This design was run with modified .lib files in place of the original ASAP7 PDK's. Gate delays, capacitances and power were changed (see the excerpt below), so these are not the results of the original ASAP7. The PDK's .lef, .gds and wire RC files are unchanged.

**src/rtl/demux_l1_sched_pkg.sv**
```systemverilog
// Shared types and constants for the two-lane to four-output demux scheduler.
// The destination of a lane depends only on the lane index and the selector bit.
package demux_l1_sched_pkg;

  localparam int DATA_W    = 8;
  localparam int NUM_LANES = 2;
  localparam int NUM_OUTS  = 4;

  typedef enum logic [1:0] {
    IDLE  = 2'd0,
    RUN   = 2'd1,
    STALL = 2'd2
  } state_t;

  // lane0 -> output sel ? 1 : 0, lane1 -> output sel ? 3 : 2
  function automatic logic [1:0] dest(input logic lane, input logic sel);
    return {lane, sel};
  endfunction

endpackage

```
**src/rtl/demux_route_cnt.sv**
```systemverilog
// Bank of per-output route counters.
// Each counter wraps at 2^CW and is zeroed by a synchronous clear, which wins over increments.
module demux_route_cnt
  import demux_l1_sched_pkg::*;
#(
  parameter int CW = 8
) (
  input  logic                          clk,
  input  logic                          reset,
  input  logic                          clr,
  input  logic [NUM_OUTS-1:0]           inc,
  output logic [NUM_OUTS-1:0][CW-1:0]   count
);

  always_ff @(posedge clk or posedge reset) begin
    if (reset) begin
      count <= '0;
    end else if (clr) begin
      count <= '0;
    end else begin
      for (int n = 0; n < NUM_OUTS; n++) begin
        if (inc[n]) count[n] <= count[n] + CW'(1);
      end
    end
  end

endmodule

```
**src/rtl/demux_l1_sched.sv**
```systemverilog
// Read scheduler for two upstream FIFOs feeding a 2-in/4-out demux.
// Pops are combinational; valid_lane/selector are delayed one cycle to match FIFO read latency.
module demux_l1_sched
  import demux_l1_sched_pkg::*;
#(
  parameter int DW = DATA_W,
  parameter int CW = 8
) (
  input  logic                 clk,
  input  logic                 reset,
  input  logic                 enable,
  input  logic [NUM_LANES-1:0] fifo_empty,
  input  logic [NUM_OUTS-1:0]  af,
  input  logic                 clr_counts,
  output logic [NUM_LANES-1:0] pop,
  output logic [NUM_LANES-1:0] valid_lane,
  output logic                 selector,
  output logic [CW-1:0]        count0,
  output logic [CW-1:0]        count1,
  output logic [CW-1:0]        count2,
  output logic [CW-1:0]        count3,
  output logic                 busy
);

  state_t                      state;
  logic                        sel;
  logic [NUM_LANES-1:0]        can_cur;
  logic [NUM_LANES-1:0]        can_oth;
  logic                        any_path;
  logic [NUM_OUTS-1:0]         inc;
  logic [NUM_OUTS-1:0][CW-1:0] counts;

  // A lane can move when it has data and its destination is not almost full.
  generate
    for (genvar gi = 0; gi < NUM_LANES; gi++) begin : g_lane
      assign can_cur[gi] = ~fifo_empty[gi] & ~af[dest(1'(gi), sel)];
      assign can_oth[gi] = ~fifo_empty[gi] & ~af[dest(1'(gi), ~sel)];
    end
  endgenerate

  assign any_path = |(can_cur | can_oth);
  assign pop      = (state == RUN && enable) ? can_cur : '0;
  assign busy     = (state != IDLE);

  always_ff @(posedge clk or posedge reset) begin
    if (reset) begin
      state      <= IDLE;
      sel        <= 1'b0;
      valid_lane <= '0;
      selector   <= 1'b0;
    end else begin
      valid_lane <= pop;
      selector   <= sel;
      case (state)
        IDLE: begin
          if (enable && fifo_empty != 2'b11) state <= RUN;
        end
        RUN: begin
          if (!enable || fifo_empty == 2'b11) begin
            state <= IDLE;
          end else begin
            if (!any_path) state <= STALL;
            // Flip after a transfer, or early when only the other mapping can move data.
            if (|pop || (can_cur == '0 && can_oth != '0)) sel <= ~sel;
          end
        end
        STALL: begin
          if (!enable)       state <= IDLE;
          else if (any_path) state <= RUN;
        end
        default: state <= IDLE;
      endcase
    end
  end

  // Output n receives lane n/2 when the delayed selector equals n%2.
  generate
    for (genvar gi = 0; gi < NUM_OUTS; gi++) begin : g_inc
      assign inc[gi] = valid_lane[gi / 2] & (selector == ((gi % 2) == 1));
    end
  endgenerate

  generate
    if (DW > 0) begin : g_cnt
      demux_route_cnt #(.CW(CW)) u_route_cnt (
        .clk   (clk),
        .reset (reset),
        .clr   (clr_counts),
        .inc   (inc),
        .count (counts)
      );
    end else begin : g_no_cnt
      assign counts = '0;
    end
  endgenerate

  assign count0 = counts[0];
  assign count1 = counts[1];
  assign count2 = counts[2];
  assign count3 = counts[3];

endmodule

```
**config.mk**
```make
export PLATFORM = asap7
export DESIGN_NAME = demux_l1_sched
export DESIGN_NICKNAME = d
export VERILOG_FILES = /design/src/rtl/demux_l1_sched_pkg.sv /design/src/rtl/demux_route_cnt.sv /design/src/rtl/demux_l1_sched.sv
export SDC_FILE = /design/constraint.sdc
export NUM_CORES = 1
export LEC_CHECK = 0
export BUFFER_PORTS_ARGS = -buffer_cell BUFx2_ASAP7_75t_R
export CAP_MARGIN = 20
export CORE_MARGIN = 1
export CORE_UTILIZATION = 40
export CORNER = TC
export CTS_BUF_LIST = BUFx4_ASAP7_75t_R BUFx8_ASAP7_75t_R
export CTS_CLUSTER_SIZE = 28
export DETAILED_ROUTE_END_ITERATION = 8
export SYNTH_ARGS = -nofsm -noshare
export SYNTH_HDL_FRONTEND = slang
export SYNTH_SLANG_ARGS = --single-unit
export TC_NLDM_LIB_FILES = /design/modified/asap7sc7p5t_AO_RVT_TT_nldm_211120.lib /design/modified/asap7sc7p5t_INVBUF_RVT_TT_nldm_220122.lib /design/modified/asap7sc7p5t_OA_RVT_TT_nldm_211120.lib /design/modified/asap7sc7p5t_SIMPLE_RVT_TT_nldm_211120.lib /design/modified/asap7sc7p5t_SEQ_RVT_TT_nldm_220123.lib
```
**constraint.sdc**
```tcl
# times in ps, capacitances in fF
create_clock -name clk -period 356 [get_ports clk]
set_input_delay 17.8 -clock clk [delete_from_list [all_inputs] [get_ports clk]]
set_output_delay 17.8 -clock clk [all_outputs]
set_load 1 [all_outputs]
```
**asap7_excerpts/config.mk**
```make
# From asap7/config.mk (excerpt)
# The design's config.mk overrides what is set with ?=.
export DONT_USE_CELLS          = *x1p*_ASAP7* *xp*_ASAP7*
export DONT_USE_CELLS          += SDF* ICG*
export PLACE_DENSITY ?= 0.60
export MIN_ROUTING_LAYER       ?= M2
export MIN_CLK_ROUTING_LAYER   ?= M4
export MAX_ROUTING_LAYER       ?= M7
```
**asap7_excerpts/tech.lef**
```lef
# From asap7/lef/asap7_tech_1x_201209.lef (excerpt)
LAYER M2
  TYPE ROUTING ;
  DIRECTION HORIZONTAL ;
  WIDTH 0.018 ;
  PITCH 0.045 0.036 ;
END M2
LAYER M3
  TYPE ROUTING ;
  DIRECTION VERTICAL ;
  PITCH 0.036 ;
  WIDTH 0.018 ;
END M3
LAYER M4
  TYPE ROUTING ;
  DIRECTION HORIZONTAL ;
  PITCH 0.048 ;
  WIDTH 0.024 ;
END M4
LAYER M5
  TYPE ROUTING ;
  DIRECTION VERTICAL ;
  PITCH 0.048 ;
  WIDTH 0.024 ;
END M5
LAYER M6
  TYPE ROUTING ;
  DIRECTION HORIZONTAL ;
  PITCH 0.064 ;
  WIDTH 0.032 ;
END M6
LAYER M7
  TYPE ROUTING ;
  DIRECTION VERTICAL ;
  PITCH 0.064 ;
  WIDTH 0.032 ;
  TYPE ROUTING ;
  DIRECTION VERTICAL ;
END M7
# From asap7/lef/asap7sc7p5t_28_R_1x_220121a.lef (excerpt)
SITE asap7sc7p5t
  CLASS CORE ;
  SIZE 0.054 BY 0.270 ;
END asap7sc7p5t
```
**asap7_excerpts/setRC.tcl**
```tcl
# From asap7/setRC.tcl (excerpt)
# kohm/um and fF/um, for estimates until the routed wires are extracted.
set_layer_rc -layer M2 -resistance 4.62311E-02 -capacitance 1.84542E-01
set_layer_rc -layer M3 -resistance 3.63251E-02 -capacitance 1.53955E-01
set_layer_rc -layer M4 -resistance 2.03083E-02 -capacitance 1.89434E-01
set_layer_rc -layer M5 -resistance 1.93005E-02 -capacitance 1.71593E-01
set_layer_rc -layer M6 -resistance 1.18619E-02 -capacitance 1.76146E-01
set_layer_rc -layer M7 -resistance 1.25311E-02 -capacitance 1.47030E-01
set_wire_rc -signal -resistance 3.23151E-02 -capacitance 1.73323E-01
set_wire_rc -clock -resistance 5.13971E-02 -capacitance 1.44549E-01
```
**asap7_excerpts/modified/cells.lib**
```liberty
/* Modified .lib (not the original ASAP7 values) */
/* Excerpt of the modified library that the flow read. Cells: for some kinds of gate, the type with
   the most instances after synthesis. Some cells of the worst setup path after layout are included.
   Delay tables are given for some arcs of that path, cut to the rows and columns near its slews and
   loads. Of an arc's conditions, only those that set its delay on the path are kept. Further tables
   are examples, with their first few index points only. All files have the units and conditions of
   the first. Other cells, attributes and tables are omitted. */
/* /design/modified/asap7sc7p5t_AO_RVT_TT_nldm_211120.lib (modified) */
library (asap7sc7p5t_AO_RVT_TT_nldm_211120) {
  delay_model : table_lookup;
  capacitive_load_unit (1,ff);
  leakage_power_unit : "1pW";
  time_unit : "1ps";
  voltage_unit : "1V";
  nom_voltage : 0.7;
  lu_table_template (delay_template_7x7_x1) {
    variable_1 : input_net_transition;
    variable_2 : total_output_net_capacitance;
  }
  cell (AO21x1_ASAP7_75t_R) {
    area : 0.08748;
    leakage_power () {
      value : 177.146;
    }
    pin (Y) {
      direction : output;
      function : "(A1 * A2) + (B)";
      max_capacitance : 46.08;
      timing () {
        related_pin : "A1";
        timing_sense : positive_unate;
        timing_type : combinational;
        cell_rise (delay_template_7x7_x1) {
          index_1 ("5, 10, 20");
          index_2 ("0.72, 1.44");
          values ( \
            "20.0259, 23.9565", \
            "21.3566, 25.2852", \
            "23.8008, 27.7337" \
          );
        }
      }
    }
    pin (A1) {
      direction : input;
      capacitance : 0.417019;
      rise_capacitance : 0.417019;
      fall_capacitance : 0.410609;
    }
    pin (A2) {
      direction : input;
      capacitance : 0.427515;
      rise_capacitance : 0.427515;
      fall_capacitance : 0.427207;
    }
    pin (B) {
      direction : input;
      capacitance : 0.428053;
      rise_capacitance : 0.423382;
      fall_capacitance : 0.428053;
    }
  }
}
/* /design/modified/asap7sc7p5t_INVBUF_RVT_TT_nldm_220122.lib (modified) */
library (asap7sc7p5t_INVBUF_RVT_TT_nldm_211120) {
  lu_table_template (delay_template_7x7_x1) {
    variable_1 : input_net_transition;
    variable_2 : total_output_net_capacitance;
  }
  power_lut_template (power_template_7x7_x1) {
    variable_1 : input_transition_time;
    variable_2 : total_output_net_capacitance;
  }
  cell (BUFx2_ASAP7_75t_R) {
    area : 0.0729;
    leakage_power () {
      value : 229.196;
    }
    pin (Y) {
      direction : output;
      function : "A";
      max_capacitance : 92.16;
      timing () {
        related_pin : "A";
        timing_sense : positive_unate;
        timing_type : combinational;
        cell_rise (delay_template_7x7_x1) {
          index_1 ("5, 10");
          index_2 ("1.44, 2.88, 5.76");
          values ( \
            "16.6249, 19.8799, 25.7453", \
            "18.3701, 21.5566, 27.5295" \
          );
        }
      }
    }
    pin (A) {
      direction : input;
      capacitance : 0.400709;
      rise_capacitance : 0.400709;
      fall_capacitance : 0.400672;
    }
  }
  cell (INVx1_ASAP7_75t_R) {
    area : 0.04374;
    leakage_power () {
      value : 84.9236;
    }
    pin (Y) {
      direction : output;
      function : "!A";
      max_capacitance : 46.08;
      timing () {
        related_pin : "A";
        timing_sense : negative_unate;
        timing_type : combinational;
        cell_rise (delay_template_7x7_x1) {
          index_1 ("5, 10, 20");
          index_2 ("0.72, 1.44, 2.88");
          values ( \
            "5.66386, 8.06982, 12.7719", \
            "7.13348, 9.52504, 14.1966", \
            "9.50642, 12.5203, 17.355" \
          );
        }
      }
      internal_power () {
        related_pin : "A";
        rise_power (power_template_7x7_x1) {
          index_1 ("5, 10");
          index_2 ("0.72, 1.44");
          values ( \
            "0.0984766, 0.101053", \
            "0.094152, 0.0965828" \
          );
        }
      }
    }
    pin (A) {
      direction : input;
      capacitance : 0.588932;
      rise_capacitance : 0.588932;
      fall_capacitance : 0.588665;
    }
  }
}
/* /design/modified/asap7sc7p5t_OA_RVT_TT_nldm_211120.lib (modified) */
library (asap7sc7p5t_OA_RVT_TT_nldm_211120) {
  lu_table_template (delay_template_7x7_x1) {
    variable_1 : input_net_transition;
    variable_2 : total_output_net_capacitance;
  }
  cell (OAI21x1_ASAP7_75t_R) {
    area : 0.11664;
    leakage_power () {
      value : 182.111;
    }
    pin (Y) {
      direction : output;
      function : "(!A1 * !A2) + (!B)";
      max_capacitance : 46.08;
      timing () {
        related_pin : "A1";
        timing_sense : negative_unate;
        timing_type : combinational;
        cell_rise (delay_template_7x7_x1) {
          index_1 ("5, 10");
          index_2 ("0.72, 1.44");
          values ( \
            "8.67854, 11.0724", \
            "9.95282, 12.3707" \
          );
        }
      }
    }
    pin (A1) {
      direction : input;
      capacitance : 1.04566;
      rise_capacitance : 1.04566;
      fall_capacitance : 1.03123;
    }
    pin (A2) {
      direction : input;
      capacitance : 0.895347;
      rise_capacitance : 0.895347;
      fall_capacitance : 0.895277;
    }
    pin (B) {
      direction : input;
      capacitance : 1.17565;
      rise_capacitance : 1.17364;
      fall_capacitance : 1.17565;
    }
  }
}
/* /design/modified/asap7sc7p5t_SIMPLE_RVT_TT_nldm_211120.lib (modified) */
library (asap7sc7p5t_SIMPLE_RVT_TT_nldm_211120) {
  lu_table_template (delay_template_7x7_x1) {
    variable_1 : input_net_transition;
    variable_2 : total_output_net_capacitance;
  }
  power_lut_template (power_template_7x7_x1) {
    variable_1 : input_transition_time;
    variable_2 : total_output_net_capacitance;
  }
  cell (AND2x4_ASAP7_75t_R) {
    area : 0.1458;
    pin (Y) {
      direction : output;
      function : "(A * B)";
      max_capacitance : 184.32;
      timing () {
        related_pin : "B";
        timing_sense : positive_unate;
        timing_type : combinational;
        cell_rise (delay_template_7x7_x1) {
          index_1 ("5, 10, 20");
          index_2 ("2.88, 5.76");
          values ( \
            "21.2902, 25.3857", \
            "23.0039, 27.0854", \
            "26.6499, 30.7209" \
          );
        }
      }
    }
    pin (A) {
      direction : input;
      capacitance : 0.869397;
      rise_capacitance : 0.869397;
      fall_capacitance : 0.850119;
    }
    pin (B) {
      direction : input;
      capacitance : 0.838454;
      rise_capacitance : 0.837633;
      fall_capacitance : 0.838454;
    }
  }
  cell (AND3x1_ASAP7_75t_R) {
    area : 0.08748;
    leakage_power () {
      value : 186.406;
    }
    pin (Y) {
      direction : output;
      function : "(A * B * C)";
      max_capacitance : 46.08;
      internal_power () {
        related_pin : "C";
        rise_power (power_template_7x7_x1) {
          index_1 ("5, 10, 20");
          index_2 ("0.72, 1.44, 2.88");
          values ( \
            "0.0923038, 0.0963302, 0.100658", \
            "0.0892685, 0.0931104, 0.097464", \
            "0.0847936, 0.0882794, 0.090442" \
          );
        }
      }
    }
    pin (A) {
      direction : input;
      capacitance : 0.501292;
      rise_capacitance : 0.500737;
      fall_capacitance : 0.501292;
    }
    pin (B) {
      direction : input;
      capacitance : 0.470063;
      rise_capacitance : 0.470063;
      fall_capacitance : 0.459936;
    }
    pin (C) {
      direction : input;
      capacitance : 0.469446;
      rise_capacitance : 0.469446;
      fall_capacitance : 0.458385;
    }
  }
  cell (NAND2x1_ASAP7_75t_R) {
    area : 0.08748;
    leakage_power () {
      value : 114.044;
    }
    pin (Y) {
      direction : output;
      function : "(!A) + (!B)";
      max_capacitance : 46.08;
      timing () {
        related_pin : "A";
        timing_sense : negative_unate;
        timing_type : combinational;
        cell_rise (delay_template_7x7_x1) {
          index_1 ("5, 10, 20");
          index_2 ("0.72, 1.44, 2.88");
          values ( \
            "8.19791, 10.5396, 15.107", \
            "9.55307, 11.9717, 16.5238", \
            "12.4431, 14.8161, 19.4246" \
          );
        }
      }
    }
    pin (A) {
      direction : input;
      capacitance : 0.762441;
      rise_capacitance : 0.762441;
      fall_capacitance : 0.734558;
    }
    pin (B) {
      direction : input;
      capacitance : 0.762555;
      rise_capacitance : 0.761409;
      fall_capacitance : 0.762555;
    }
  }
  cell (NOR2x1_ASAP7_75t_R) {
    area : 0.08748;
    leakage_power () {
      value : 150.996;
    }
    pin (Y) {
      direction : output;
      function : "(!A * !B)";
      max_capacitance : 46.08;
      timing () {
        related_pin : "A";
        timing_sense : negative_unate;
        timing_type : combinational;
        cell_rise (delay_template_7x7_x1) {
          index_1 ("5, 10, 20");
          index_2 ("0.72, 1.44");
          values ( \
            "7.50189, 9.76969", \
            "8.71725, 11.003", \
            "10.6469, 13.1903" \
          );
        }
      }
    }
    pin (A) {
      direction : input;
      capacitance : 0.831129;
      rise_capacitance : 0.799907;
      fall_capacitance : 0.831129;
    }
    pin (B) {
      direction : input;
      capacitance : 0.844259;
      rise_capacitance : 0.844259;
      fall_capacitance : 0.842209;
    }
  }
  cell (OR5x1_ASAP7_75t_R) {
    area : 0.11664;
    leakage_power () {
      value : 96.0276;
    }
    pin (Y) {
      direction : output;
      function : "(A) + (B) + (C) + (D) + (E)";
      max_capacitance : 46.08;
      timing () {
        related_pin : "D";
        timing_sense : positive_unate;
        timing_type : combinational;
        cell_fall (delay_template_7x7_x1) {
          index_1 ("40, 80");
          index_2 ("2.88, 5.76");
          values ( \
            "73.9353, 87.811", \
            "80.6563, 94.6868" \
          );
        }
      }
      timing () {
        related_pin : "E";
        timing_sense : positive_unate;
        timing_type : combinational;
        cell_fall (delay_template_7x7_x1) {
          index_1 ("40, 80");
          index_2 ("0.72, 1.44, 2.88");
          values ( \
            "60.4251, 65.7367, 74.2421", \
            "66.0963, 71.5062, 80.1304" \
          );
        }
      }
    }
    pin (A) {
      direction : input;
      capacitance : 0.444328;
      rise_capacitance : 0.444328;
      fall_capacitance : 0.443155;
    }
    pin (B) {
      direction : input;
      capacitance : 0.403914;
      rise_capacitance : 0.394014;
      fall_capacitance : 0.403914;
    }
    pin (C) {
      direction : input;
      capacitance : 0.402485;
      rise_capacitance : 0.392302;
      fall_capacitance : 0.402485;
    }
    pin (D) {
      direction : input;
      capacitance : 0.403027;
      rise_capacitance : 0.393055;
      fall_capacitance : 0.403027;
    }
    pin (E) {
      direction : input;
      capacitance : 0.435112;
      rise_capacitance : 0.424418;
      fall_capacitance : 0.435112;
    }
  }
  cell (TIEHIx1_ASAP7_75t_R) {
    area : 0.04374;
    leakage_power () {
      value : 1.70982;
    }
    pin (H) {
      direction : output;
      function : "1";
    }
  }
  cell (XNOR2x1_ASAP7_75t_R) {
    area : 0.17496;
    pin (Y) {
      direction : output;
      function : "(A * B) + (!A * !B)";
      max_capacitance : 46.08;
      timing () {
        related_pin : "B";
        timing_sense : negative_unate;
        timing_type : combinational;
        when : "!A";
        cell_rise (delay_template_7x7_x1) {
          index_1 ("10, 20, 40, 80");
          index_2 ("0.72, 1.44");
          values ( \
            "9.31727, 11.6869", \
            "11.3183, 13.8499", \
            "14.2119, 17.2188", \
            "18.3435, 22.1093" \
          );
        }
      }
    }
    pin (A) {
      direction : input;
      capacitance : 1.0333;
      rise_capacitance : 1.01072;
      fall_capacitance : 1.0333;
    }
    pin (B) {
      direction : input;
      capacitance : 1.03112;
      rise_capacitance : 1.0237;
      fall_capacitance : 1.03112;
    }
  }
  cell (XNOR2x2_ASAP7_75t_R) {
    area : 0.16038;
    leakage_power () {
      value : 312.229;
    }
    pin (Y) {
      direction : output;
      function : "(A * B) + (!A * !B)";
      max_capacitance : 92.16;
    }
    pin (A) {
      direction : input;
      capacitance : 0.661405;
      rise_capacitance : 0.658507;
      fall_capacitance : 0.661405;
    }
    pin (B) {
      direction : input;
      capacitance : 0.639437;
      rise_capacitance : 0.639437;
      fall_capacitance : 0.568324;
    }
  }
}
/* /design/modified/asap7sc7p5t_SEQ_RVT_TT_nldm_220123.lib (modified) */
library (asap7sc7p5t_SEQ_RVT_TT_nldm_220123) {
  lu_table_template (delay_template_7x7) {
    variable_1 : input_net_transition;
    variable_2 : total_output_net_capacitance;
  }
  power_lut_template (passive_power_template_7x1) {
    variable_1 : input_transition_time;
  }
  cell (DFFASRHQNx1_ASAP7_75t_R) {
    area : 0.37908;
    leakage_power () {
      value : 504.971;
    }
    pin (QN) {
      direction : output;
      function : "IQN";
      max_capacitance : 46.08;
      timing () {
        related_pin : "CLK";
        timing_sense : non_unate;
        timing_type : rising_edge;
        cell_fall (delay_template_7x7) {
          index_1 ("10, 20, 40, 80");
          index_2 ("1.44, 2.88");
          values ( \
            "80.8082, 93.0763", \
            "85.3428, 97.6134", \
            "92.9906, 105.265", \
            "104.085, 116.363" \
          );
        }
      }
    }
    pin (CLK) {
      direction : input;
      capacitance : 0.439754;
      rise_capacitance : 0.439754;
      fall_capacitance : 0.438041;
      internal_power () {
        when : "(!D * !RESETN * !SETN * !QN)";
        rise_power (passive_power_template_7x1) {
          index_1 ("5, 10");
          values ( \
            "0.232302, 0.229774" \
          );
        }
      }
    }
    pin (D) {
      direction : input;
      capacitance : 0.533595;
      rise_capacitance : 0.533595;
      fall_capacitance : 0.530817;
    }
    pin (RESETN) {
      direction : input;
      capacitance : 0.7028;
      rise_capacitance : 0.7028;
      fall_capacitance : 0.700458;
    }
    pin (SETN) {
      direction : input;
      capacitance : 1.02548;
      rise_capacitance : 1.02338;
      fall_capacitance : 1.02548;
    }
    ff (IQN,IQNN) {
      clear : "!SETN";
      clocked_on : "CLK";
      next_state : "!D";
      preset : "!RESETN";
    }
  }
}
```
Results with the modified .lib:
# Word level (Yosys, flattened, before mapping)
# Index checks and enable logic that the tools add are counted.
# Widths: inputs -> output; s select.
classes:
  addsub: 4
  mul: 0
  div_mod_pow: 0
  order_cmp: 4
  eq_ne: 7
  n_shift: 0
  n_mux: 20
  bitwise: 18
  reduce_logical: 18
ops:
  columns: ["op", "n"]
  rows:
  - ["$add 8x1->8 const B", 4]
  - ["$mux 32", 1]
  - ["$mux 8", 4]
  - ["$mux 2", 6]
  - ["$reduce_bool 2->1", 6]
  - ["$not 1->1", 9]
  - ["$and 1x1->1", 8]
  - ["$mux 1", 8]
  - ["$lt 1x3->1 const B", 2]
  - ["$lt 2x3->1 const B", 2]
  - ["$pmux 2 s3", 1]
  - ["$reduce_and 3->1", 2]
  - ["$eq 2x2->1 const B", 2]
  - ["$logic_not 2->1", 2]
  - ["$ne 2x2->1 const B", 2]
  - ["$reduce_or 2->1", 2]
  - ["$logic_and 1x1->1", 3]
  - ["$ne 3x2->1 const B", 1]
  - ["$ne 3x3->1 const B", 1]
  - ["$eq 2x1->1 const B", 1]
  - ["$logic_or 1x1->1", 2]
  - ["$or 2x2->2", 1]
  - ["$logic_not 1->1", 1]
word_totals:
  register_bits: 38
  latch_bits: 0
  ram_bits: 0
  rom_bits: 0
  inputBits: 10
  output_inout_bits: 38
  wordCells: 79
  mem_count: 0

# Longest topological paths before layout
logic_depth:
  depth_word: 10
  mapped_depth: 6
  depth_no_buf: 4

# Cells and area by module
# A second synthesis with hierarchy kept.
unflattened:
  cells_unflattened: 205
  area_unflattened_um2: 29.073
by_module_without_submodules:
  columns: ["mod", "instances", "cells_per_inst", "area_each_um2", "seq_area_each_um2"]
  rows:
  - ["demux_route_cnt", 1, 164, 23.970, 12.131]
  - ["demux_l1_sched", 1, 41, 5.103, 2.274]

# Least setup slack after synthesis
# No wires, ideal clock.
synth_path:
  kind: "flip-flop to flip-flop"
  from: "register selector"
  to: "register g_cnt.u_route_cnt.count[15] (netlist bit)"
  setup_time_ps: 25.2
  arrival_time_ps: 262.9
  t_required_ps: 330.8
  path_slack_ps: 67.9
  stages_incl_launch_ff: 6
  n_path_buf: 1
  synth_period_minus_slack_ps: 288.1
  path_cell_list: "DFFASRHQNx1 -> BUFx6f -> OR5x1 -> OR5x1 -> XNOR2x1 -> AND2x4"
synth_via:
  elab_chain_len: 2
synth_rtl:
  columns: ["item", "line", "rtl"]
  rows:
  - ["start: declaration", "demux_l1_sched.sv:17", "output logic selector,"]
  - ["start signal: assignment", "demux_l1_sched.sv:53", "selector <= sel;"]
  - ["$and 1x1->1", "demux_l1_sched.sv:79", "assign inc[gi] = valid_lane[gi / 2] & (selector == ((gi % 2) == 1));"]
  - ["$reduce_bool 2->1 (no source line)", null, null]
  - ["end signal: indexed assignment", "demux_route_cnt.sv:22", "if (inc[n]) count[n] <= count[n] + CW'(1);"]
  - ["end: declaration", "demux_route_cnt.sv:12", "output logic [NUM_OUTS-1:0][CW-1:0] count"]
# No other way between the ends.
# A chain may end at the register's enable or synchronous reset.

# Worst setup path in the final report
layout_path:
  from: "register selector"
  to: "register g_cnt.u_route_cnt.count[31] (netlist bit)"
# The elaborated chain is that of the path after synthesis.

# Use of the excerpt's cells after synthesis
synth_cells_by_type:
  columns: ["lib_cell", "n", "total_area_um2"]
  rows:
  - ["INVx1", 41, 1.793]
  - ["DFFASRHQNx1", 38, 14.405]
  - ["AND3x1", 19, 1.662]
  - ["OAI21x1", 13, 1.516]
  - ["XNOR2x2", 10, 1.604]
  - ["AO21x1", 9, 0.787]
  - ["NAND2x1", 9, 0.787]
  - ["BUFx2", 8, 0.583]
  - ["OR5x1", 7, 0.816]
  - ["NOR2x1", 4, 0.350]
  - ["XNOR2x1", 2, 0.350]
  - ["AND2x4", 2, 0.292]
  - ["TIEHIx1", 1, 0.044]
  - ["other types (12)", 36, 3.485]
  - ["all cells", 199, 28.475]

# Cell delays on the worst setup path of the routed design
# Loads are pin plus wire capacitance. Wire resistance can move a delay away from a plain table lookup.
layout_launch:
  kind: "flip-flop to flip-flop"
  launch_clock_arrival_ps: 51.8
layout_arcs:
  columns: ["lib_cell", "pins", "edge_in_out", "wire_delay_in_ps", "in_slew_ps", "fanout", "output_load_fF", "arc_delay_ps", "out_arrival_ps"]
  rows:
  - ["DFFASRHQNx1", "CLK to QN", "rise to fall", 0.0, 21.1, 4, 2.63, 95.7, 147.6]
  - ["OR5x1", "D to Y", "fall to fall", 0.2, 49.6, 5, 3.65, 79.0, 226.8]
  - ["OR5x1", "E to Y", "fall to fall", 0.5, 44.9, 2, 1.68, 67.8, 295.1]
  - ["XNOR2x1", "B to Y", "fall to rise", 0.1, 28.3, 1, 0.89, 13.2, 308.4]
  - ["AND2x4", "B to Y", "rise to rise", 0.1, 15.0, 1, 0.57, 21.5, 330.0]
layout_path_end:
  arrival_time_ps: 330.0
  t_required_ps: 386.4
  path_slack_ps: 56.4

Results with the modified .lib:
==> summary.md <==
| Metric | Value |
|---|---|
| Via density | `5.70` |
| Combinational share of power | `0.219` |
| RSZ-0062 raised after global routing | `false` |
| #FFs+latches synth | `38` |
| Top cells by area, synth | `DFFASRHQNx1 (51%), INVx1 (6.3%), AND3x1 (5.8%)` |
| Yosys top cell by area | `DFFASRHQNx1` |
| Mapped Cells | `199` |
| Clk pin slew, worst setup/hold paths | `21 ps` |
| Tmin final | `300 ps` |
| Routed Antenna Nets | `0` |
| Layout Nets | `308` |
| Reg power frac | `0.408` |
| Setup TNS | `0 ps` |
| Core area | `67.8 um^2` |
| RePlAce Congestion | `0.505` |
| MaxCap Viol Count | `0` |
| Required @ worst endpoint | `386 ps` |
| Hold Crit Start | `clr_counts` |
| Depth of the CTS H-tree | `2` |
| PostCTS Resize Cnt | `0` |
| Vias | `2,045` |
| CP max stage cell | `DFFASRHQNx1` |
| FMAX | `3.34 GHz` |
| # DRC | `0` |
| Cts hold-fix bufs | `13` |
| Total wire length | `509 um` |
| Net Sw Frac | `0.363` |
| Status | `finished clean` |
| CTS Sinks | `38` |
| Placed wire-length estimate | `384 um` |
| Pin count of the biggest net entering global routing | `39` |
| Post-CTS Setup Inserts | `0` |
| Clock buffer count from CTS | `5` |
| DR iter-0 viols | `49` |
| Synth Area per Inst | `0.143 um^2` |
| Routed wl M3 | `255 um` |
| CTS tree | `built` |
| Hold crit path type | `in -> reg` |
| Period utilization | `0.842` |
| Clk Latency, worst-skew pair | `52 ps` |
| Port Buffers | `47` |
| Crit path launch type | `flop` |
| Routed wire length on M4 | `38 um` |
| Rows | `30` |
| Synth cell types | `25` |
| Post-route cell area | `36.7 um^2` |
| Clk network pwr share | `0.373` |
| Width of the die | `10.4 um` |
| Crit path kind | `reg -> reg` |
| Power Density | `5090 nW/um^2` |
| Clock buffer depth | `2` |
| Peak supply drop | `1990 uV` |
| Final setup viols | `0` |
| Drt wl/cell | `1.42 um` |
| Worst relative slew slack | `0.199` |
| Reg-to-reg startpoint | `selector` |
| Core Util, Final | `0.541` |
| Most frequent cells after synthesis | `INVx1 (41), DFFASRHQNx1 (38), AND3x1 (19)` |
| Area growth, synth to finish | `28.8%` |
| Final clock skew | `3.05 ps` |
| Vias in the first global route | `1,937` |
| Die area | `109 um^2` |
| Post-DP Area | `34.9 um^2` |
| Slew Viols, Final | `0` |
| Crit path arrival time | `330 ps` |
| Netlist Area Pre-Place | `28.5 um^2` |
| Hold Vio Cnt, Final | `0` |
| Starting density of the core | `0.420` |
| Sequential share of the synthesized area | `0.506` |
| CP peak stage delay | `96 ps` |
| Psw | `0.0678 mW` |
| Slew @ Worst Pin | `256 ps` |
| Worst-path fanout max | `5` |
| Most frequent cell after synthesis | `INVx1` |
| Leakage power | `44.7 nW` |
| Total iterations of the first detailed-routing run | `3` |
| Critical path origin | `selector` |
| Async S/R FF share, synth | `1.00` |
| Ys flop type | `DFFASRHQNx1` |
| Clk root buf | `BUFx4` |
| Grt ovf | `0` |
| Share of layout cells above drive strength 1 | `0.344` |
| Critical Path, Cell by Cell | `OR5x1 -> OR5x1 -> XNOR2x1 -> AND2x4` |
| FILL cells | `403` |
| CP Capture Type | `flop` |
| Share of the synthesized area in the top cell type | `0.506` |
| First-pass GRT wire length | `851 um` |
| GRT Resource Usage Total | `0.0594` |
| DRT M2 WL | `198 um` |
| CP dominant cell by count | `OR5x1` |
| Yosys warnings | `1` |
| ANT cells | `0` |
| Internal power | `0.119 mW` |
| I/O Pins | `48` |
| Chip Height | `10.4 um` |
==> routing by layer <==
metal | track usage | share of wire | vias to the layer above
M7 | 0 | 0 | -
M6 | 0 | 0 | 0
M5 | 0.0192 | 0.031 | 0
M4 | 0.0259 | 0.075 | 26
M3 | 0.121 | 0.50 | 95
M2 | 0.124 | 0.39 | 1127
M1 | - | - | 797
==> layout make-up <==
type / count / area, um^2 / share of cell area
Clock buffer: 7 / 0.787 / 0.0215
Clock inverter: 1 / 0.0583 / 0.00159
Inverter: 42 / 1.85 / 0.0505
Multi-Input combinational cell: 109 / 11.4 / 0.312
Sequential cell: 38 / 14.4 / 0.393
Tap cell: 60 / 1.75 / 0.0477
Tie cell: 38 / 1.66 / 0.0453
Timing Repair Buffer: 64 / 4.72 / 0.129
==> worst max-delay path, delay by kind of cell, from the launching register on <==
kind          cells  cell delay, ps
simple gates      3             168
flops             1              96
xor+xnor          1              13
==> layout by cell type (no fill, tap or decap) <==
master and instances:
AND3x1 19, BUFx8 1, NAND2x1 9, OR3x1 7, OR5x1 7, OR4x1 3
OA21x2 3, AO21x1 9, BUFx3 4, AND4x1 2, OR2x2 4, AOI21x1 2
AND2x2 8, TIEHIx1 38, AND2x4 2, BUFx2 60, INVx2 2, AND5x1 2
INVx1 41, BUFx4 6, AND3x2 1, OAI21x1 13, OA211x2 2, XNOR2x1 2
DFFASRHQNx1 38, NOR2x1 4, XNOR2x2 10
==> state kept, by name, indices dropped and copies added (netlist names) <==
name / flops
selector: 1
sel: 1
valid_lane: 2
state: 2
g_cnt.u_route_cnt.count: 32
==> path summary, 6_finish.rpt <==
path,endpoint,cells after the start,slack (ps)
worst max-delay path,g_cnt.u_route_cnt.count[31],4,56
worst min-delay path,g_cnt.u_route_cnt.count[23],4,2
worst max register to register,g_cnt.u_route_cnt.count[31],4,56
worst min register to register,g_cnt.u_route_cnt.count[1],2,89
max in group asynchronous,g_cnt.u_route_cnt.count[18],2,299
min in group asynchronous,g_cnt.u_route_cnt.count[29],2,8
==> per-stage QoR <==
step / instances / hold WS [ps] / total power, mW / setup slack [ps]
2_1_floorplan: 236 / 9.67 / 0.108 / 67.9
3_3_place_gp: 338 / 29.0 / 0.117 / 62.2
3_5_place_dp: 338 / 29.1 / 0.117 / 59.4
4_1_cts: 359 / 1.46 / 0.189 / 55.7
5_1_grt: 359 / 1.39 / 0.194 / 50.2
6_report: 359 / 1.86 / 0.187 / 56.4
==> power by group through the flow <==
stage	logic (mW)	clock network, mW	registers, mW
finish	0.0408	0.0697	0.0762
global route	0.0434	0.0744	0.0766
CTS	0.0412	0.0712	0.0762
detailed placement	0.0392	0	0.0781
global placement	0.0390	0	0.0781
floorplan	0.0315	0	0.0767
==> cell families (layout without fill, tap and decap cells) <==
logic type | count (synthesis) | after routing | synth area share
other cells | 1 | 38 | 0.00154
compound gates | 29 | 29 | 0.108
flops | 38 | 38 | 0.506
xor+xnor | 12 | 12 | 0.0686
buf+inv | 51 | 114 | 0.0906
simple gates | 68 | 68 | 0.225
No activity file was read; power rests on OpenSTA's default activity.
